File: src/rtl/apb_fifo_slave_pkg.sv
// Shared definitions for the APB FIFO slave: register map, bit positions,
// bus tracker states and the address decoder.
package apb_fifo_slave_pkg;

   localparam int FIFO_DEPTH = 8;
   localparam int LVL_W      = $clog2(FIFO_DEPTH) + 1;

   localparam logic [7:0] ADDR_CTRL    = 8'h00;
   localparam logic [7:0] ADDR_STATUS  = 8'h04;
   localparam logic [7:0] ADDR_TXDATA  = 8'h08;
   localparam logic [7:0] ADDR_SCRATCH = 8'h0C;
   localparam logic [7:0] ADDR_PUSHCNT = 8'h10;

   localparam int CTRL_EN    = 0;
   localparam int CTRL_FLUSH = 1;
   localparam int ST_EMPTY   = 4;
   localparam int ST_FULL    = 5;
   localparam int ST_OVF     = 8;
   localparam int ST_PERR    = 9;

   typedef enum logic [1:0] {IDLE, SETUP, ACCESS} bus_state_e;

   typedef enum logic [2:0] {
      REG_CTRL, REG_STATUS, REG_TXDATA, REG_SCRATCH, REG_PUSHCNT, REG_NONE
   } reg_sel_e;

   // The two low address bits are don't-care, so decode on word address.
   function automatic reg_sel_e decode(input logic [7:0] addr);
      case ({addr[7:2], 2'b00})
         ADDR_CTRL:    return REG_CTRL;
         ADDR_STATUS:  return REG_STATUS;
         ADDR_TXDATA:  return REG_TXDATA;
         ADDR_SCRATCH: return REG_SCRATCH;
         ADDR_PUSHCNT: return REG_PUSHCNT;
         default:      return REG_NONE;
      endcase
   endfunction

endpackage

File: src/rtl/apb_fifo_slave_fifo.sv
// Synchronous FIFO with flush and a registered head word; push is assumed
// pre-qualified by the caller (never issued when full without a pop).
module apb_fifo_slave_fifo #(
   parameter int DEPTH  = 8,
   parameter int DATA_W = 32
) (
   input  logic                     clk,
   input  logic                     rst_n,
   input  logic                     i_push,
   input  logic                     i_pop,
   input  logic                     i_flush,
   input  logic [DATA_W-1:0]        i_wdata,
   output logic [DATA_W-1:0]        o_head,
   output logic [$clog2(DEPTH):0]   o_level,
   output logic                     o_full,
   output logic                     o_empty
);
   localparam int PTR_W = $clog2(DEPTH);
   localparam int LW    = PTR_W + 1;

   logic [DATA_W-1:0] r_mem [DEPTH];
   logic [PTR_W-1:0]  r_rd, r_wr, w_rd_nxt;
   logic [LW-1:0]     r_cnt, w_cnt_nxt;
   logic [DATA_W-1:0] r_head, w_head_nxt;
   logic              w_push, w_pop;

   assign w_push  = i_push && !i_flush;
   assign w_pop   = i_pop && !o_empty && !i_flush;
   assign o_level = r_cnt;
   assign o_full  = (r_cnt == LW'(DEPTH));
   assign o_empty = (r_cnt == '0);
   assign o_head  = r_head;

   // Next head: the slot being written this cycle bypasses the array.
   always_comb begin
      w_rd_nxt   = r_rd + PTR_W'(w_pop);
      w_cnt_nxt  = r_cnt + LW'(w_push) - LW'(w_pop);
      w_head_nxt = r_mem[w_rd_nxt];
      if (i_flush || w_cnt_nxt == '0) begin
         w_head_nxt = '0;
      end else if (w_push && w_rd_nxt == r_wr) begin
         w_head_nxt = i_wdata;
      end
   end

   always_ff @(posedge clk or negedge rst_n) begin
      if (!rst_n) begin
         r_rd   <= '0;
         r_wr   <= '0;
         r_cnt  <= '0;
         r_head <= '0;
      end else begin
         r_head <= w_head_nxt;
         if (i_flush) begin
            r_rd  <= '0;
            r_wr  <= '0;
            r_cnt <= '0;
         end else begin
            r_rd  <= w_rd_nxt;
            r_cnt <= w_cnt_nxt;
            if (w_push) r_wr <= r_wr + 1'b1;
         end
      end
   end

   always_ff @(posedge clk) begin
      if (w_push) r_mem[r_wr] <= i_wdata;
   end

endmodule

File: src/rtl/apb_fifo_slave.sv
// APB2 slave with a register bank and a write-data FIFO drained by a
// valid/ready stream; illegal bus sequences set sticky perr and never execute.
module apb_fifo_slave
   import apb_fifo_slave_pkg::*;
#(
   parameter int DEPTH = FIFO_DEPTH
) (
   input  logic        clk,
   input  logic        rst_n,
   input  logic [7:0]  paddr,
   input  logic        pwrite,
   input  logic        psel,
   input  logic        penable,
   input  logic [31:0] pwdata,
   output logic [31:0] prdata,
   output logic        out_valid,
   output logic [31:0] out_data,
   input  logic        out_ready
);
   localparam int LW = $clog2(DEPTH) + 1;

   bus_state_e    r_state, w_state_nxt;
   logic [5:0]    r_addr;
   logic          r_wr;
   logic [31:0]   r_prdata, r_scratch, w_rdata, w_status;
   logic [15:0]   r_pushcnt;
   logic          r_en, r_ovf, r_perr;
   logic          w_latch, w_exec, w_perr_bus;
   logic          w_wr_exec, w_flush, w_push_req, w_push_ok, w_pop, w_ovf_set;
   logic          w_full, w_empty;
   logic [LW-1:0] w_level;
   reg_sel_e      w_wsel;

   always_ff @(posedge clk or negedge rst_n) begin
      if (!rst_n) r_state <= IDLE;
      else        r_state <= w_state_nxt;
   end

   always_comb begin
      w_state_nxt = r_state;
      w_latch     = 1'b0;
      w_exec      = 1'b0;
      w_perr_bus  = 1'b0;
      case (r_state)
         IDLE: begin
            if (psel && !penable) begin
               w_state_nxt = SETUP;
               w_latch     = 1'b1;
            end else if (psel && penable) begin
               w_perr_bus  = 1'b1;
            end
         end
         SETUP: begin
            if (!psel) begin
               w_state_nxt = IDLE;
               w_perr_bus  = 1'b1;
            end else if (!penable) begin
               w_latch     = 1'b1;
            end else begin
               w_state_nxt = ACCESS;
               if (paddr[7:2] == r_addr && pwrite == r_wr) w_exec = 1'b1;
               else                                         w_perr_bus = 1'b1;
            end
         end
         ACCESS: begin
            if (!psel) begin
               w_state_nxt = IDLE;
            end else if (!penable) begin
               w_state_nxt = SETUP;
               w_latch     = 1'b1;
            end else begin
               w_perr_bus  = 1'b1;
            end
         end
         default: w_state_nxt = IDLE;
      endcase
   end

   assign w_wsel     = decode({r_addr, 2'b00});
   assign w_wr_exec  = w_exec && r_wr;
   assign w_flush    = w_wr_exec && (w_wsel == REG_CTRL) && pwdata[CTRL_FLUSH];
   assign out_valid  = r_en && !w_empty;
   assign w_pop      = out_valid && out_ready && !w_flush;
   assign w_push_req = w_wr_exec && (w_wsel == REG_TXDATA);
   assign w_push_ok  = w_push_req && (!w_full || w_pop);
   assign w_ovf_set  = w_push_req && !w_push_ok;
   assign prdata     = r_prdata;

   always_comb begin
      w_status              = '0;
      w_status[LW-1:0]      = w_level;
      w_status[ST_EMPTY]    = w_empty;
      w_status[ST_FULL]     = w_full;
      w_status[ST_OVF]      = r_ovf;
      w_status[ST_PERR]     = r_perr;
   end

   always_comb begin
      w_rdata = '0;
      case (decode(paddr))
         REG_CTRL:    w_rdata = {31'b0, r_en};
         REG_STATUS:  w_rdata = w_status;
         REG_SCRATCH: w_rdata = r_scratch;
         REG_PUSHCNT: w_rdata = {16'b0, r_pushcnt};
         default:     w_rdata = '0;
      endcase
   end

   // Set events take priority over a same-cycle W1C clear.
   always_ff @(posedge clk or negedge rst_n) begin
      if (!rst_n) begin
         r_addr    <= '0;
         r_wr      <= 1'b0;
         r_prdata  <= '0;
         r_en      <= 1'b0;
         r_scratch <= '0;
         r_pushcnt <= '0;
         r_ovf     <= 1'b0;
         r_perr    <= 1'b0;
      end else begin
         if (w_latch) begin
            r_addr <= paddr[7:2];
            r_wr   <= pwrite;
            if (!pwrite) r_prdata <= w_rdata;
         end
         if (w_wr_exec && w_wsel == REG_CTRL)    r_en      <= pwdata[CTRL_EN];
         if (w_wr_exec && w_wsel == REG_SCRATCH) r_scratch <= pwdata;
         if (w_push_ok)                          r_pushcnt <= r_pushcnt + 16'd1;
         if (w_ovf_set)
            r_ovf <= 1'b1;
         else if (w_wr_exec && w_wsel == REG_STATUS && pwdata[ST_OVF])
            r_ovf <= 1'b0;
         if (w_perr_bus)
            r_perr <= 1'b1;
         else if (w_wr_exec && w_wsel == REG_STATUS && pwdata[ST_PERR])
            r_perr <= 1'b0;
      end
   end

   apb_fifo_slave_fifo #(
      .DEPTH  (DEPTH),
      .DATA_W (32)
   ) u_fifo (
      .clk     (clk),
      .rst_n   (rst_n),
      .i_push  (w_push_ok),
      .i_pop   (w_pop),
      .i_flush (w_flush),
      .i_wdata (pwdata),
      .o_head  (out_data),
      .o_level (w_level),
      .o_full  (w_full),
      .o_empty (w_empty)
   );

endmodule

File: config.mk
export PLATFORM = ihp-sg13g2
export DESIGN_NAME = apb_fifo_slave
export DESIGN_NICKNAME = d
export VERILOG_FILES = /design/src/rtl/apb_fifo_slave_pkg.sv /design/src/rtl/apb_fifo_slave_fifo.sv /design/src/rtl/apb_fifo_slave.sv
export SDC_FILE = /design/constraint.sdc
export NUM_CORES = 1
export LEC_CHECK = 0
export BUFFER_PORTS_ARGS = -buffer_cell sg13g2_buf_2
export CAP_MARGIN = 20
export CORE_MARGIN = 20
export CORE_UTILIZATION = 35
export DETAILED_ROUTE_END_ITERATION = 8
export PLACE_DENSITY = 0.54
export SYNTH_ARGS = -nofsm -noshare
export SYNTH_HDL_FRONTEND = slang
export SYNTH_HIERARCHICAL = 1
export SYNTH_SLANG_ARGS = --single-unit
File: constraint.sdc
create_clock -name clk -period 2 [get_ports clk]
set_clock_uncertainty 0.05 [all_clocks]
set_input_delay 0.2 -clock clk [delete_from_list [all_inputs] [get_ports clk]]
set_output_delay 0.2 -clock clk [all_outputs]
set_load 0.1 [all_outputs]
File: ihp-sg13g2_excerpts/config.mk
# Some lines of ihp-sg13g2/config.mk
# The design's config.mk overrides what is set with ?=.
export DONT_USE_CELLS += \
sg13g2_lgcp_1 \
sg13g2_sighold \
sg13g2_slgcp_1 \
sg13g2_dfrbp_2
export IO_PLACER_V ?= Metal2
export IO_PLACER_H ?= Metal3
export CORE_MARGIN ?= 17.5
export PLACE_DENSITY ?= 0.65
export MIN_ROUTING_LAYER    ?= Metal2
export MAX_ROUTING_LAYER    ?= Metal5
File: ihp-sg13g2_excerpts/tech.lef
# Some lines of ihp-sg13g2/lef/sg13g2_tech.lef
LAYER Metal1
  TYPE ROUTING ;
  DIRECTION HORIZONTAL ;
  PITCH 0.42 ;
  WIDTH 0.16 ;
END Metal1
LAYER Metal2
  TYPE ROUTING ;
  DIRECTION VERTICAL ;
  PITCH 0.48 ;
  WIDTH 0.20 ;
END Metal2
LAYER Metal3
  TYPE ROUTING ;
  DIRECTION HORIZONTAL ;
  PITCH 0.42 ;
  WIDTH 0.20 ;
END Metal3
LAYER Metal4
  TYPE ROUTING ;
  DIRECTION VERTICAL ;
  PITCH 0.48 ;
  WIDTH 0.20 ;
END Metal4
LAYER Metal5
  TYPE ROUTING ;
  DIRECTION HORIZONTAL ;
  PITCH 0.42 ;
  WIDTH 0.20 ;
END Metal5
# Some lines of ihp-sg13g2/lef/sg13g2_stdcell.lef
SITE CoreSite
  CLASS CORE ;
  SIZE 0.48 BY 3.78 ;
END CoreSite
File: ihp-sg13g2_excerpts/setRC.tcl
# Some lines of ihp-sg13g2/setRC.tcl
# kohm/um and pF/um, for estimates until the routed wires are extracted.
set_layer_rc -layer Metal2 -resistance 2.53519E-03 -capacitance 1.69121E-04
set_layer_rc -layer Metal3 -resistance 1.54329E-03 -capacitance 1.82832E-04
set_layer_rc -layer Metal4 -resistance 6.31424E-04 -capacitance 1.66454E-04
set_layer_rc -layer Metal5 -resistance 6.84051E-04 -capacitance 8.57431E-05
set_wire_rc -signal -resistance 2.07259E-03 -capacitance 1.73072E-04
set_wire_rc -clock -resistance 2.48603E-03 -capacitance 1.44812E-04
File: ihp-sg13g2_excerpts/cells.lib
/* Excerpt of the cell library that the flow read, with its values unchanged. Cells: for some kinds
   of gate, the type with the most total area after synthesis of the first run. Some cells of the
   worst setup path after synthesis of the first run are included. Some of that path's arcs have
   their delay table, with only the index points near the path's slews and loads. Other cells,
   attributes and tables are omitted. */
/* ihp-sg13g2/lib/sg13g2_stdcell_typ_1p20V_25C.lib */
library (sg13g2_stdcell_typ_1p20V_25C) {
  delay_model : table_lookup;
  capacitive_load_unit (1,pf);
  leakage_power_unit : "1pW";
  time_unit : "1ns";
  voltage_unit : "1V";
  nom_temperature : 25;
  nom_voltage : 1.2;
  operating_conditions (sg13g2_stdcell_typ_1p20V_25C) {
    process : 1;
    temperature : 25;
    voltage : 1.2;
  }
  lu_table_template (TIMING_DELAY_7x7ds1) {
    variable_1 : input_net_transition;
    variable_2 : total_output_net_capacitance;
  }
  cell (sg13g2_and2_1) {
    area : 9.072;
    pin (X) {
      direction : "output";
      function : "(A*B)";
      timing () {
        related_pin : "A";
        timing_sense : positive_unate;
        timing_type : combinational;
        cell_rise (TIMING_DELAY_7x7ds1) {
          index_1 ("0.0966, 0.174, 0.3294");
          index_2 ("0.001, 0.0234");
          values ( \
            "0.0984872, 0.168245", \
            "0.119611, 0.190195", \
            "0.149466, 0.222967" \
          );
        }
      }
    }
    pin (A) {
      direction : "input";
      capacitance : 0.00254256;
    }
    pin (B) {
      direction : "input";
      capacitance : 0.00253612;
    }
  }
  cell (sg13g2_buf_1) {
    area : 7.2576;
    cell_leakage_power : 110.317;
    pin (X) {
      direction : "output";
      function : "A";
      timing () {
        related_pin : "A";
        timing_sense : positive_unate;
        timing_type : combinational;
        cell_fall (TIMING_DELAY_7x7ds1) {
          index_1 ("0.0186, 0.0966, 0.174");
          index_2 ("0.001, 0.0234");
          values ( \
            "0.0526983, 0.107891", \
            "0.0854813, 0.142136", \
            "0.105421, 0.163464" \
          );
        }
      }
    }
    pin (A) {
      direction : "input";
      capacitance : 0.00226339;
    }
  }
  cell (sg13g2_dfrbpq_1) {
    area : 48.9888;
    cell_leakage_power : 510.516;
    pin (Q) {
      direction : "output";
      function : "IQ";
    }
    pin (CLK) {
      direction : "input";
      capacitance : 0.00276968;
    }
    pin (D) {
      direction : "input";
      capacitance : 0.00141962;
    }
    pin (RESET_B) {
      direction : "input";
      capacitance : 0.00508666;
    }
    ff (IQ,IQN) {
      clear : "RESET_B'";
      clocked_on : "CLK";
      next_state : "D";
    }
  }
  cell (sg13g2_mux2_1) {
    area : 18.144;
    cell_leakage_power : 246.339;
    pin (X) {
      direction : "output";
      function : "(!S*A0)+(S*A1)";
    }
    pin (A0) {
      direction : "input";
      capacitance : 0.00278055;
    }
    pin (A1) {
      direction : "input";
      capacitance : 0.00288461;
    }
    pin (S) {
      direction : "input";
      capacitance : 0.00505031;
    }
  }
  cell (sg13g2_nand2_1) {
    area : 7.2576;
    cell_leakage_power : 81.2456;
    pin (Y) {
      direction : "output";
      function : "!(A*B)";
      timing () {
        related_pin : "B";
        timing_sense : negative_unate;
        timing_type : combinational;
        cell_fall (TIMING_DELAY_7x7ds1) {
          index_1 ("0.0186, 0.0966, 0.174");
          index_2 ("0.001, 0.0234");
          values ( \
            "0.0350609, 0.128175", \
            "0.0596944, 0.16506", \
            "0.0739712, 0.196359" \
          );
        }
      }
    }
    pin (A) {
      direction : "input";
      capacitance : 0.00288593;
    }
    pin (B) {
      direction : "input";
      capacitance : 0.00297812;
    }
  }
  cell (sg13g2_or2_1) {
    area : 9.072;
    pin (X) {
      direction : "output";
      function : "(A+B)";
      timing () {
        related_pin : "B";
        timing_sense : positive_unate;
        timing_type : combinational;
        cell_fall (TIMING_DELAY_7x7ds1) {
          index_1 ("0.0186, 0.0966, 0.174");
          index_2 ("0.001, 0.0234");
          values ( \
            "0.0860163, 0.150795", \
            "0.117977, 0.183621", \
            "0.140645, 0.207804" \
          );
        }
      }
    }
    pin (A) {
      direction : "input";
      capacitance : 0.00246875;
    }
    pin (B) {
      direction : "input";
      capacitance : 0.00229712;
    }
  }
}
======== Use of the excerpt's cells after synthesis of the first run ========
instances and area
  cell type                      count  area of all instances (µm²)
  dfrbpq_1                       390    19105.6
  mux2_1                         340    6169.0
  nand2_1                        161    1168.5
  buf_1                          133    965.3
  or2_1                          6      54.4
  and2_1                         5      45.4
  types not in the excerpt (29)  787    7628.5
  all cells                      1822   35136.6

======== Worst setup path after synthesis of the first run, arc by arc ========
OpenSTA, ideal clock, no wires.
start of the path
  path kind ............................... input port to flip-flop
  arrival at the input port ............... 0.2000 ns
arc by arc
  cell type  arc     transitions   input slew (ns)  fanout  load (pF)  arc delay (ns)
  nand2_1    B -> Y  rise -> fall  0.0000           5       0.0135     0.0795
  or4_1      A -> X  fall -> fall  0.0847           2       0.0110     0.2473
  nor4_2     C -> Y  fall -> rise  0.0676           6       0.0166     0.2004
  and2_1     A -> X  rise -> rise  0.2010           2       0.0139     0.1658
  buf_8      A -> X  rise -> rise  0.0727           7       0.0258     0.0919
  nand2b_1   B -> Y  rise -> fall  0.0287           1       0.0022     0.0462
  buf_1      A -> X  fall -> fall  0.0298           6       0.0224     0.1104
  or2_1      B -> X  fall -> fall  0.0771           1       0.0022     0.1136
  buf_1      A -> X  fall -> fall  0.0269           4       0.0146     0.0898
  nor2_1     A -> Y  fall -> rise  0.0542           5       0.0171     0.1492
  buf_1      A -> X  rise -> rise  0.1601           10      0.0510     0.2438
  mux2_1     S -> X  rise -> fall  0.2153           1       0.0014     0.2026
end of the path
  arrival time ............................ 1.9406 ns
  data required time ...................... 1.8278 ns
  slack ................................... -0.1128 ns

==> results by stage, run 1 <==
Worst setup path:
- The critical path contains buffers and inverters numbering 4 combined.
- The capture instance of the worst register-to-register path is u_fifo/o_head[6]$_DFF_PN0_.
- The required time of the worst setup path is between 2 and 2.5 ns.
- The setup slack on the worst flop-to-flop path is -0.22 ns.
- The maximum fanout along the worst path is 7.
- Among cell families on the critical path, the largest total delay comes from simple AND/OR/NAND/NOR gates.
- The critical path is of the reg -> reg type.
- The maximum cell stage delay along the critical path is about 0.22 ns.
- Walking the worst path, the cells encountered are xor2_1 -> or3_1 -> nor4_2 -> and3_2 -> nand2b_2 -> nor2_2 -> buf_2 -> xnor2_1 -> a22oi_1 -> nor3_2 -> buf_8 -> buf_16 -> buf_16 -> a21oi_2 -> a221oi_1.
- The kind of end point of the critical path is a register.
- Data arrives at the worst endpoint at between 2 and 2.5 ns.
- The slowest stage of the critical path belongs to the cell nor4_2.
- The number of cell instances on the worst register-to-register path is 15.
- The cell that appears most often on the critical path is buf_16.
- The launch point of the worst reg-to-reg path is r_addr[4]$_DFFE_PN0P_.
- STA classifies the critical path startpoint as a register.

Min path:
- Counting instances, the worst hold path has a depth of 3.
- The worst hold path begins at pwdata[28].
- The hold-critical path endpoint is u_fifo/o_head[28]$_DFF_PN0_.
- In this run the worst hold path is classified as in -> reg.

Die:
- Once the floorplan was initialized, standard cells occupied between 30 and 40% of the core.
- The vertical extent of the die is 357 um.
- The tap cell count is 0.
- The total number of placement rows is 83.
- The width of the die is between 300 and 400 um.
- The area inside the core boundary is about 0.099 sq mm.
- The boundary pin count is between 100 and 150.
- The floorplan step defined a die boundary enclosing about 0.13 sq mm.

STA:
- Across all setup checks in the final design, the least slack found is -0.217 ns.
- The final number of max-transition violations is 0.
- The number of max-fanout violations in the final report was 0.
- The total setup violations reported at the end of the flow is 66.
- For this run, the top clock speed supported by timing is between 0.4 and 0.5 GHz.
- The count of endpoints failing hold in the final timing report is 0.
- The actual slew at the worst max-slew pin is approximately 0.38 ns.
- The worst relative slew slack is a little under nine tenths.
- The clock period minus final worst setup slack is between 2 and 2.5 ns.
- Setup repair after global routing could not meet its margin everywhere.
- The post-route setup TNS is -5.67 ns.
- The ratio of final minimum period to clock period is 111%.

Routing:
- The count of vias placed by the detailed router is 14777.
- The via density per instance is around 6.
- The detailed router put a total of roughly 40 mm of wire on Metal2.
- The final layout contains routed wiring with a total length of 78.6 mm.
- After detailed routing, the number of remaining DRC violations is 0.
- The pre-antenna-repair detailed-routing pass consisted of 4 iterations.
- The routed design uses ~37 mm of Metal3 wire.
- Wire segments on Metal4 add up to between 1.5 and 2 mm in the final route.
- The detailed-route wire length per cell is between 30 and 40 um.
- The detail route stage leaves a number of antenna-violating nets equal to 0.
- In this run, the number of DRC markers left after iteration 0 of detailed routing was ~580.

Clock network:
- TritonCTS built the clock tree.
- The H-tree generated during clock tree synthesis spans 3 levels.
- The maximum buffer depth of the clock tree is 3.
- For the worst-skew pair, the clock arrives at the later sink with an insertion delay of approximately 0.29 ns.
- Counting every sink on the clock net gives just under 400.
- The number of clock buffers added by TritonCTS is 58.
- The tree is rooted in a buf_16.
- The clock-pin transition on the worst setup and hold timing paths is roughly 0.03 ns.

Placed design:
- Input and output buffers added on the ports amount to ~110.
- Routability-driven placement finished with a final weighted congestion of 0.493.
- Once detailed placement completed, the half-perimeter wirelength came to ~61 mm.
- The post-place instance area is just over 0.04 sq mm.
- Before CTS, the worst setup slack after placement is -0.355 ns.

Final layout:
- The net count of the finished layout is ~2500.
- The post-route netlist has 16.5% of its cells at a drive strength greater than 1.
- From synthesis to final layout, the design area changed by 27.9%.
- Fill cells in the final layout number approximately 5700.
- The summed area of non-filler cells in the final layout is approximately 0.045 sq mm.
- The number of antenna cells inserted is 0.

Logic synthesis:
- Summing the areas of all xor and xnor instances in the mapped netlist gives under 10% of the synthesized area.
- By area the synthesized netlist is led by dfrbpq_1 (54%), mux2_1 (18%), nand2_1 (3.3%).
- The compound-gate portion of the synthesized area is under 10%.
- After technology mapping, the gate count stands at 1822.
- After synthesis the netlist holds a flip-flop and latch count of 390.
- Summing the areas of all and, or, nand and nor instances in the mapped netlist gives 13.3% of the synthesized area.
- The number of warnings issued by yosys is 4.
- The largest total area in the synthesized netlist belongs to dfrbpq_1.
- A synthesized cell averages around 19 sq um.
- In this run the cell area of the synthesized design comes to 0.0351 sq mm.
- The dominant combinational cell family by area after synthesis is multiplexers.
- After synthesis, flip-flops and latches occupy around 54% of the total area.
- The proportion of synthesized area in mux cells is between 10% and 20%.
- The count of unique library cells instantiated by Yosys is 35.
- The fraction of synthesized cell area taken by the top area cell type is 54.4%.

Global routing:
- Global routing used ~8.0% of the available tracks.
- The first-pass GRT wire length is 117 mm.
- The initial antenna violation count is 0.
- The pin count of the biggest net entering global routing is 9.
- The via count of the first global-routing pass is 15688.
- The total overflow left after global routing is 0.

Pwr:
- The reported leakage power is 3.72 uW.
- The maximum resistive drop on vdd is 11.2 mV.
- Power spread over the standard cell area amounts to approximately 410 mW/mm^2.
- After layout, the design draws a total of roughly 18000 uW.

Run status:
- The run finished, with violations left.
- The checks that failed: negative setup slack.

Run:
- The tool flagged a number of max-cap violations equal to 0.
-- layout by cell type (no fill, tap or decap), types with 27 or more instances in the layout --
cell type  Yosys  routed
dfrbpq_1     390     389
mux2_1       340     340
tiehi          1     256
buf_1        133     225
buf_2         22     163
nand2_1      161     160
nand3_1      123     123
nor2_1       107     101
o21ai_1       99      99
nor3_1        95      93
buf_16         0      91
buf_8         15      76
a21oi_1       89      74
inv_1         67      67
a221oi_1      35      35
a21oi_2       13      28
a22oi_1       27      27
-- sequential cells by signal, indices dropped and copies added (netlist names), 4 cells and up --
| register | cells |
|---|---|
| r_scratch | 32 |
| u_fifo/o_head | 32 |
| prdata | 32 |
| r_pushcnt | 16 |
| u_fifo/o_level | 4 |
| u_fifo/r_mem | 256 |
| r_addr | 6 |
-- per-stage QoR --
stage / hold slack [ns] / cells / utilization (%)
finish: 0.0676 / 2484 / 45.3
global route: 0.0151 / 2484 / 45.3
CTS: 0.0126 / 2457 / 44.6
detailed placement: 0.229 / 2369 / 40.9
global placement: 0.221 / 2369 / 40.9
floorplan: 0.206 / 2077 / -
-- area by class of cell --
type,count,area (sq um),area share [%]
inverters,68,376,0.835
clock buffers,65,2950,6.56
tie cells,256,1860,4.13
flip-flops and latches,390,19100,42.5
repair buffers,514,6430,14.3
multi-input cells,1190,14200,31.6
clock inverters,1,7.26,0.0161
-- worst max path at each step --
stage | startpoint | endpoint | slack, ns | depth (start not counted)
2_1_floorplan | u_fifo/o_level[2]$_DFF_PN0_ | u_fifo/o_head[10]$_DFF_PN0_ | -0.03 | 17
3_3_place_gp | paddr[7] | u_fifo/o_head[21]$_DFF_PN0_ | -0.31 | 16
3_5_place_dp | pwrite | u_fifo/o_head[22]$_DFF_PN0_ | -0.36 | 16
4_1_cts | r_state[1]$_DFFE_PN0P_ | u_fifo/o_head[5]$_DFF_PN0_ | -0.24 | 16
5_1_grt | r_wr$_DFFE_PN0P_ | u_fifo/o_head[21]$_DFF_PN0_ | -0.35 | 15
6_report | r_addr[4]$_DFFE_PN0P_ | u_fifo/o_head[6]$_DFF_PN0_ | -0.22 | 15
-- tightest hold or removal path, stage by stage --
cell and delay (ns):
buf_2 0.07, inv_1 0.03, a221oi_1 0.07
-- cells in the mapped netlist (all sizes together) --
master  count
nor4       13
xnor2      15
inv        68
nand3     123
or3         1
nor2      109
a221oi     35
nor2b       2
and3        5
and4        3
or2         6
or4         2
a22oi      27
nand2     161
a21o        2
o21ai      99
nor3       98
nand3b      5
tiehi       1
a21oi     102
dfrbpq    390
and2        5
nand2b     11
nand4       5
buf       173
mux2      340
xor2       21
-- repair_timing --
item | in CTS | in global routing
setup endpoints to repair | 170 | 279
hold buffers | 0 | 0
resized for setup | 70 | 66
hold endpoints to repair | 0 | 0
pin swaps | 45 | 27
cloned | 0 | 0
setup buffers | 24 | 32
-- power breakdown --
group / switching [uW] / total [uW] / internal (uW)
Clock: 2450 / 7170 / 4720
Combinational: 362 / 490 / 127
Sequential: 18.6 / 10600 / 10600
-- per-layer routing --
metal	GRT usage (%)	vias up	share of wire, %
Metal1	-	7733	-
Metal2	18.3	6813	51
Metal3	13.7	231	46
Metal4	0.190	0	2.1
Metal5	0	-	0
-- kinds of logic after synthesis --
kind of cell,count (synthesis)
buf+inv,241
compound gates,265
other cells,1
xor+xnor,36
simple gates,549
mux,340
flops,390
Power figures use the tool's default switching activity.
==> inputs of run 2 (changes only) <==
--- a/config.mk
+++ b/config.mk
@@ -7,11 +7,12 @@
 export LEC_CHECK = 0
 export BUFFER_PORTS_ARGS = -buffer_cell sg13g2_buf_2
 export CAP_MARGIN = 20
+export CORE_ASPECT_RATIO = 0.8
 export CORE_MARGIN = 20
 export CORE_UTILIZATION = 35
 export DETAILED_ROUTE_END_ITERATION = 8
-export PLACE_DENSITY = 0.54
+export PLACE_DENSITY = 0.53
+export REMOVE_ABC_BUFFERS = 1
 export SYNTH_ARGS = -nofsm -noshare
 export SYNTH_HDL_FRONTEND = slang
-export SYNTH_HIERARCHICAL = 1
 export SYNTH_SLANG_ARGS = --single-unit
==> run 2 against run 1 <==
  * The run ends with max-fanout violations unresolved
  * Synthesized area is 22% higher
  * Die area up 20%
  * Wire length rose by 41%
  * Flip-flop and latch count unchanged
  * Clock-buffer cell count is the same
  * Sequential share of layout area fell by 7.3 points
  * Register-to-register slack better by 0.29 ns
  * Power grew 0.80%
  * Non-clock buffer count rose by 228
  * Fmax is 15% higher
  * Critical path type unchanged
  * Highest routed layer is now Metal5
==> results by stage, run 2 <==
STA:
- The final number of max-transition violations is 0 (unchanged).
- The ratio of final minimum period to clock period is 96.6% (-14 points).
- The final hold slack is 0.0671 ns (-0.000493 ns).
- The post-route setup TNS is 0 ns (+5.67 ns).
- The count of endpoints failing hold in the final timing report is 0 (unchanged).
- The number of max-fanout violations in the final report is 1 (+1).
- Setup repair after global routing could not meet its margin everywhere.
- The worst relative slew slack came to 88.6% (+3.6 points).
- The highest clock rate is 0.518 GHz (+15%).
- The actual slew at the worst max-slew pin came to 0.287 ns (-0.0891 ns).
- The clock period minus final worst setup slack came to 1.93 ns (-0.286 ns).
- The total setup violations reported at the end of the flow was 0 (-100%).

Logic synthesis:
- The synthesized area per cell was 16.7 sq um (-13%).
- The fraction of the yosys area taken by sequential cells came to 44.6% (-9.8 points).
- The library cell with the highest instance count after synthesis is mux2_1.
- The largest area contributor in the synthesized netlist is dfrbpq_1.
- The number of instances in the synthesized netlist was 2564 (+41%).
- In the post-synthesis netlist, the biggest area contributors are dfrbpq_1 (45%), mux2_1 (17%), nor4_1 (5.0%).
- The dominant synthesized flop cell is dfrbpq_1.
- The number of warnings issued by yosys is 1 (-3).
- The total standard cell area after synthesis is 0.0429 sq mm (+22%).
- The synthesized flop and latch total was 390 (unchanged).
- The fraction of synthesized cell area taken by the top area cell type is 44.6% (-9.8 points).
- In the synthesized netlist, the cells that appear most often are mux2_1 (403), dfrbpq_1 (390), buf_1 (271).
- The count of unique library cells instantiated by Yosys was 33 (-5.7%).

Routing:
- The number of design-rule violations left by the first detailed-router iteration is 1452 (+150%).
- The via density per instance is 6.70 (+13%).
- The count of vias placed by the detailed router is 22046 (+49%).
- The antenna violation net count after detailed routing came to 0 (unchanged).
- The final routed DRC violation total is 0 (unchanged).
- The wire length after detailed routing is 111 mm (+41%).
- The detailed-router iteration count before antenna repair is 5 (+1).
- The detailed-route wire length per cell is 33.7 um (+6.6%).

Clock network:
- The number of H-tree branching levels is 3 (unchanged).
- The number of buffers created by CTS is 58 (unchanged).
- The maximum buffer depth of the clock tree is 3 (unchanged).
- The source-to-sink clock delay at the later pin of the worst-skew pair is 0.30 ns (about the same).
- The clock-pin transition on the worst setup and hold timing paths is 0.03 ns (about the same).
- The number of sinks driven by the clock tree is 390 (unchanged).
- The TritonCTS clock tree is built.
- CTS placed an instance of buf_16 at the clock tree root.

Run status:
- The flow ran to the end, but the final reports show violations.
- The checks that failed: max-fanout violations.

Global routing:
- The total global-route track usage is 9.08% (+1.1 points).
- The total congestion overflow is 0 (unchanged).
- After global routing, the most crowded layer is Metal2.
- The pin count of the biggest net entering global routing is 9 (unchanged).
- The global routing usage on Metal4 is 0.589% (+0.40 points).
- The Metal2 track demand over resource is 20.6% (+2.3 points).
- The first-pass GRT wire length is 164 mm (+40%).
- The Metal3 track demand over resource is 15.5% (+1.8 points).
- The via count of the first global-routing pass is 21990 (+40%).
- The initial antenna violation count is 0 (unchanged).

Final layout:
- The area of the multi-input gates is 0.0218 sq mm (+53%).
- The top cell types in the final layout, fill and taps aside, are mux2_1 (401), dfrbpq_1 (384), buf_1 (327).
- The number of flip-flops in the largest register is 256 (unchanged).
- The layout filler cell count is 7035 (+23%).
- The layout overhead on the synthesized area is 26.8%.
- The net count of the finished layout is 3327 (+32%).
- Ranked by flip-flop count, first place goes to u_fifo.r_mem.
- The area taken by flip-flops and latches is 0.0191 sq mm (about the same).
- The share of post-route cells with drive strength above 1 is 18.4% (+2.0 points).
- The most common cell after layout, fill and taps aside is mux2_1.

Pwr:
- The maximum resistive drop on vdd came to 6.83 mV (-39%).
- The internal portion of total power is 15500 uW (+0.35%).
- The share of total power in the clock network is 39.0% (-0.2 points).
- The relative contribution of combinational cells to total power came to 3.6% (+0.9 points).
- The reported leakage power was 4.55 uW (+22%).
- The fraction of power consumed by sequential logic was 57.4% (-0.7 points).
- The net load switching power is 2920 uW (+3.3%).
- The total power per unit cell area is 340 mW/mm^2 (-17%).
- The switching fraction of total power is 15.8% (+0.38 points).

Min path:
- The type of the worst min-delay path is in -> reg.

Worst setup path:
- The maximum fanout along the worst path is 7 (unchanged).
- The kind of end point of the critical path is a register.
- The required time of the worst setup path is 2.13 ns (+0.03 ns).
- The setup path with the least slack is of type reg -> reg.
- The number of buffer and inverter stages on the critical path came to 3 (-1).
- The critical path data arrival time is 2.07 ns (-0.24 ns).
- The maximum cell stage delay along the critical path is 0.23 ns (about the same).
- On the critical path, the stage with the largest delay is an instance of and4_1.
- Among cell families on the critical path, the largest total delay comes from simple AND/OR/NAND/NOR gates.
- Traced cell by cell, the critical path runs through xnor2_1 -> and4_1 -> nand4_1 -> nand2_2 -> buf_1 -> mux2_1 -> mux2_2 -> buf_8 -> buf_2 -> o21ai_1 -> nor2_2.
- STA classifies the critical path startpoint as a register.

Die:
- The boundary pin count is 111 (unchanged).
- The width of the die came to 431 um (+21%).
- The vertical extent of the die came to 353 um (-1.1%).
- The total number of placement rows is 82 (-1.2%).
- The tap cell count is 0 (unchanged).
- The floorplan die area is 0.152 sq mm (+20%).
- The area inside the core boundary was 0.121 sq mm (+22%).
- The initial core utilization is 35.4% (about the same).

Placed design:
- The quantity of I/O buffers inserted on ports is 108 (unchanged).
- The weighted congestion at the end of routability-driven global placement is 0.492 (-0.34%).
- The HPWL after detailed placement came to 85.0 mm (+40%).

Run:
- The reported max-cap violation count is 0 (unchanged).
[run 2: logic make-up after synthesis]
| family | after synthesis | synth area share, % |
|---|---|---|
| other | 1 | 0.0169 |
| AND/OR/NAND/NOR | 970 | 21.6 |
| multiplexers | 403 | 17.1 |
| XOR/XNOR | 35 | 1.19 |
| AO/OA/AOI/OAI | 384 | 8.63 |
| buffers and inverters | 381 | 6.88 |
| flip-flops | 390 | 44.6 |
[run 2: power by group through the flow]
stage / combinational (uW) / clock [uW] / sequential (uW)
floorplan: 212 / 0 / 10700
global placement: 598 / 0 / 10700
detailed placement: 611 / 0 / 10700
CTS: 616 / 7280 / 10600
global route: 726 / 7580 / 10600
finish: 663 / 7190 / 10600
[run 2: worst paths after layout]
path | from | end | slack, ns | depth (start not counted)
setup / recovery | r_addr[3]$_DFFE_PN0P_ | u_fifo.o_head[25]$_DFF_PN0_ | 0.07 | 11
hold / removal | pwdata[21] | r_scratch[21]$_DFFE_PN0P_ | 0.07 | 2
setup reg to reg | r_addr[3]$_DFFE_PN0P_ | u_fifo.o_head[25]$_DFF_PN0_ | 0.07 | 11
hold reg to reg | prdata[8]$_DFFE_PN0P_ | prdata[8]$_DFFE_PN0P_ | 0.23 | 2
max in group asynchronous | rst_n | prdata[13]$_DFFE_PN0P_ | 1.16 | 3
min in group asynchronous | rst_n | prdata[5]$_DFFE_PN0P_ | 0.31 | 2
[run 2: worst register-to-register path, stage by stage (launching register included)]
cell and delay (ns):
dfrbpq_2 0.21, xnor2_1 0.13, and4_1 0.23, nand4_1 0.19
nand2_2 0.14, buf_1 0.10, mux2_1 0.17, mux2_2 0.22
buf_8 0.13, buf_2 0.09, o21ai_1 0.11, nor2_2 0.05
[run 2: per-layer routing]
layer / share of wire, % / up-vias / routed length [um]
Metal1: - / 10802 / -
Metal3: 46 / 991 / 51300
Metal2: 48 / 10233 / 53600
Metal5: 0.10 / - / 116
Metal4: 5.3 / 20 / 5900
[run 2: timing repair]
item / 4_1_cts / 5_1_grt
endpoints found under the setup margin: 67 / 175
hold buffers: 1 / 0
hold endpoints to repair: 1 / 0
pin swaps: 7 / 102
gates resized for setup: 30 / 194
cloned: 0 / 0
setup buffers: 7 / 28
[run 2: metrics by stage]
stage	instances	setup WS (ns)	instance area, sq um	power (uW)	utilization, %
after floorplan	2479	-4.91	42000	10900	-
after global placement	3187	-0.259	49500	11300	40.8
after detailed placement	3189	-0.202	49500	11300	40.9
after CTS	3263	0.000399	52800	18500	43.6
after global routing	3287	-0.0502	54300	18900	44.9
final	3288	0.0689	54300	18400	44.9
[run 2: layout make-up]
cell class	instances	share of cell area, %
Timing Repair Buffer	742	15.4
Sequential cell	390	35.2
Multi-Input combinational cell	1792	40.2
Inverter	41	0.411
Tie cell	256	3.42
Clock inverter	1	0.0134
Antenna cell	1	0.0100
Clock buffer	65	5.43
==> inputs of run 3 (changes only) <==
--- a/config.mk
+++ b/config.mk
@@ -8,7 +8,7 @@
 export BUFFER_PORTS_ARGS = -buffer_cell sg13g2_buf_2
 export CAP_MARGIN = 20
 export CORE_ASPECT_RATIO = 0.8
-export CORE_MARGIN = 20
+export CORE_MARGIN = 18
 export CORE_UTILIZATION = 35
 export DETAILED_ROUTE_END_ITERATION = 8
 export PLACE_DENSITY = 0.53
==> run 3 against run 2 <==
  * The flow now finishes without violations
  * Worst setup slack worse by 0.060 ns
  * Flip-flop and latch count unchanged
  * Via count down 0.39%
  * Die area down 2.1%
  * Global-route usage up 0.22 points
  * Final cell count about the same
  * Sequential share of layout area up 0.13 points
  * Sequential power about the same
  * Core utilization down 0.17 points
  * Fmax down 3.0%
  * Clock power about the same
  * Critical path depth up 2
  * Largest power group unchanged
==> results by stage, run 3 (synthesis results as in run 2) <==
Run status:
- The run finished with clean final reports.

STA:
- The clock period minus final worst setup slack is 1.99 ns (+0.0598 ns).
- The total setup violations reported at the end of the flow is 0 (unchanged).
- The number of max-fanout violations in the final report is 0 (-1).
- The final hold slack is 0.0675 ns (+0.000472 ns).
- The worst relative slew slack was 86.8% (-1.8 points).
- The highest clock rate is 0.502 GHz (-3.0%).
- The final number of max-transition violations is 0 (unchanged).
- The count of endpoints failing hold in the final timing report is 0 (unchanged).
- The ratio of final minimum period to clock period came to 99.5% (+3.0 points).
- Setup repair after global routing could not meet its margin everywhere.
- The actual slew at the worst max-slew pin came to 0.331 ns (+0.0448 ns).

Worst setup path:
- The critical path data arrival time was 2.12 ns (+0.05 ns).
- The critical path is of the reg -> reg type.
- The launch point of the worst reg-to-reg path is r_addr[1]$_DFFE_PN0P_.
- Among cell families on the critical path, the largest total delay comes from buffers and inverters.
- The maximum fanout along the worst path is 8 (+1).
- Traced cell by cell, the critical path runs through xnor2_1 -> buf_1 -> nand3_1 -> buf_4 -> buf_4 -> buf_2 -> o21ai_1 -> nand4_1 -> nor4_2 -> buf_2 -> a221oi_1 -> a21oi_1 -> nor2_1.
- The start point of the critical path is r_addr[1]$_DFFE_PN0P_.
- The maximum cell stage delay along the critical path is 0.25 ns (+0.02 ns).
- For this design, the slowest cell found on the critical path is nor4_2.
- The required time of the worst setup path is 2.12 ns (about the same).
- The worst setup path is launched from a register.
- The number of buffer and inverter stages on the critical path is 5 (+2).
- The kind of end point of the critical path is a register.

Placed design:
- The weighted congestion at the end of routability-driven global placement came to 0.473 (-3.8%).
- The HPWL after detailed placement is 84.9 mm (about the same).
- The post-place instance area is 0.0491 sq mm (-0.76%).
- The quantity of I/O buffers inserted on ports was 108 (unchanged).

Final layout:
- The summed area of non-filler cells in the final layout was 0.0541 sq mm (-0.37%).
- Compared with the post-synthesis result, the final layout area differs by 26.3%.
- The share of post-route cells with drive strength above 1 is 17.9% (-0.54 points).
- The number of antenna cells inserted is 0 (-1).
- The net count of the finished layout is 3326 (-0.030%).
- The final core utilization is 44.7% (-0.17 points).
- The register with the most flip-flops is u_fifo.r_mem.
- The number of flip-flops in the largest register came to 256 (unchanged).
- The library cell used most frequently in the layout, excluding fill and tap cells, is mux2_1.
- Leaving out fill and tap cells, the most frequent cells in the layout are mux2_1 (401), dfrbpq_1 (384), buf_1 (324).

Clock network:
- The clock-pin transition on the worst setup and hold timing paths was 0.03 ns (about the same).
- TritonCTS built the clock tree.
- Clock tree synthesis selected as its root buffer the cell buf_16.
- The maximum buffer depth of the clock tree was 3 (unchanged).
- The number of H-tree branching levels is 3 (unchanged).
- The number of sinks driven by the clock tree is 390 (unchanged).
- The number of buffers created by CTS is 58 (unchanged).
- The source-to-sink clock delay at the later pin of the worst-skew pair is 0.30 ns (about the same).

Die:
- The area inside the core boundary was 0.121 sq mm (unchanged).
- The boundary pin count is 111 (unchanged).
- The tap cell count came to 0 (unchanged).
- The floorplan die area is 0.149 sq mm (-2.1%).
- The width of the die was 427 um (-0.93%).
- The vertical extent of the die was 349 um (-1.1%).
- The total number of placement rows came to 82 (unchanged).
- The initial core utilization is 35.4% (unchanged).

Global routing:
- The total congestion overflow is 0 (unchanged).
- The total global-route track usage is 9.30% (+0.22 points).
- The via count of the first global-routing pass came to 21970 (-0.091%).
- The first-pass GRT wire length is 165 mm (+0.52%).
- The pin count of the biggest net entering global routing is 9 (unchanged).
- The initial antenna violation count is 0 (unchanged).

Routing:
- The count of vias placed by the detailed router is 21961 (-0.39%).
- The via density per instance was 6.68 (-0.32%).
- The detailed-route wire length per cell was 33.7 um (-0.22%).
- The final routed DRC violation total is 0 (unchanged).
- The detailed-router iteration count before antenna repair is 4 (-1).
- The antenna violation net count after detailed routing is 0 (unchanged).
- The wire length after detailed routing came to 111 mm (-0.28%).
- The number of design-rule violations left by the first detailed-router iteration is 1248 (-14%).

Min path:
- The beginning of the worst hold path is pwdata[15].
- The tightest min-delay check is of the in -> reg type.

Pwr:
- The total power per unit cell area is 341 mW/mm^2 (+0.34%).
- The total power came to 18400 uW (about the same).
- The reported leakage power is 4.56 uW (about the same).
- The maximum resistive drop on vdd is 5.66 mV (-17%).

Run:
- The reported max-cap violation count came to 0 (unchanged).
-- run 3: changes by cell type in the layout (fill, tap and decap cells not counted), sizes merged --
cell | before | now
antennanp | 1 | 0
buf | 806 | 804
dlygate4sd3 | 1 | 2
-- run 3: area by class of cell --
cell class                 count  area, sq um
inverter                      41          225
clock buffer                  65         2950
timing repair buffer         741         8340
tie                          256         1860
sequential                   390        19100
fill                        7110        67000
clock inverter                 1         7.26
multi-input combinational   1792        21600
-- run 3: what timing repair did --
item / CTS / global route
pin swaps: 24 / 78
gates resized for setup: 50 / 160
setup endpoints to repair: 119 / 230
endpoints found under the hold margin: 2 / 0
setup buffers: 11 / 44
hold buffers: 2 / 0
-- run 3: final timing paths --
check                                              endpoint  slack [ns]  depth (start not counted)
worst max-delay path            u_fifo.o_head[15]$_DFF_PN0_       0.009                         13
worst min-delay path              r_scratch[15]$_DFFE_PN0P_        0.07                          2
worst max register to register  u_fifo.o_head[15]$_DFF_PN0_       0.009                         13
worst min register to register       prdata[23]$_DFFE_PN0P_        0.23                          2
max in group asynchronous          u_fifo.r_rd[1]$_DFF_PN0_        1.07                          4
min in group asynchronous             prdata[2]$_DFFE_PN0P_        0.34                          2
-- run 3: per-stage QoR --
stage | std cells | setup TNS, ns | setup WS [ns]
after detailed placement | 3164 | -14.51 | -0.306
after global placement | 3162 | -10.26 | -0.166
after floorplan | 2479 | -793.32 | -4.91
after CTS | 3243 | -0.0450 | -0.0305
final | 3286 | 0 | 0.00906
after global routing | 3286 | -4.91 | -0.131
-- run 3: metal layers --
layer / global-route usage, % / wire [um] / vias to the layer above
Metal5: 0 / 81 / -
Metal4: 0.632 / 5930 / 10
Metal3: 15.8 / 50900 / 871
Metal2: 21.4 / 53800 / 10296
Metal1: - / - / 10784
-- run 3: report_power, final --
part           total (uW)  switching [uW]  internal (uW)
sequential          10600            17.7          10600
combinational         643             442            201
clock                7200            2470           4720
total               18400            2930          15500
-- run 3: worst reg2reg max path, stage by stage, from the launching register on --
cell      delay, ns
dfrbpq_1       0.20
xnor2_1        0.12
buf_1          0.10
nand3_1        0.10
buf_4          0.12
buf_4          0.11
buf_2          0.13
o21ai_1        0.10
nand4_1        0.18
nor4_2         0.25
buf_2          0.14
a221oi_1       0.10
a21oi_1        0.12
nor2_1         0.05
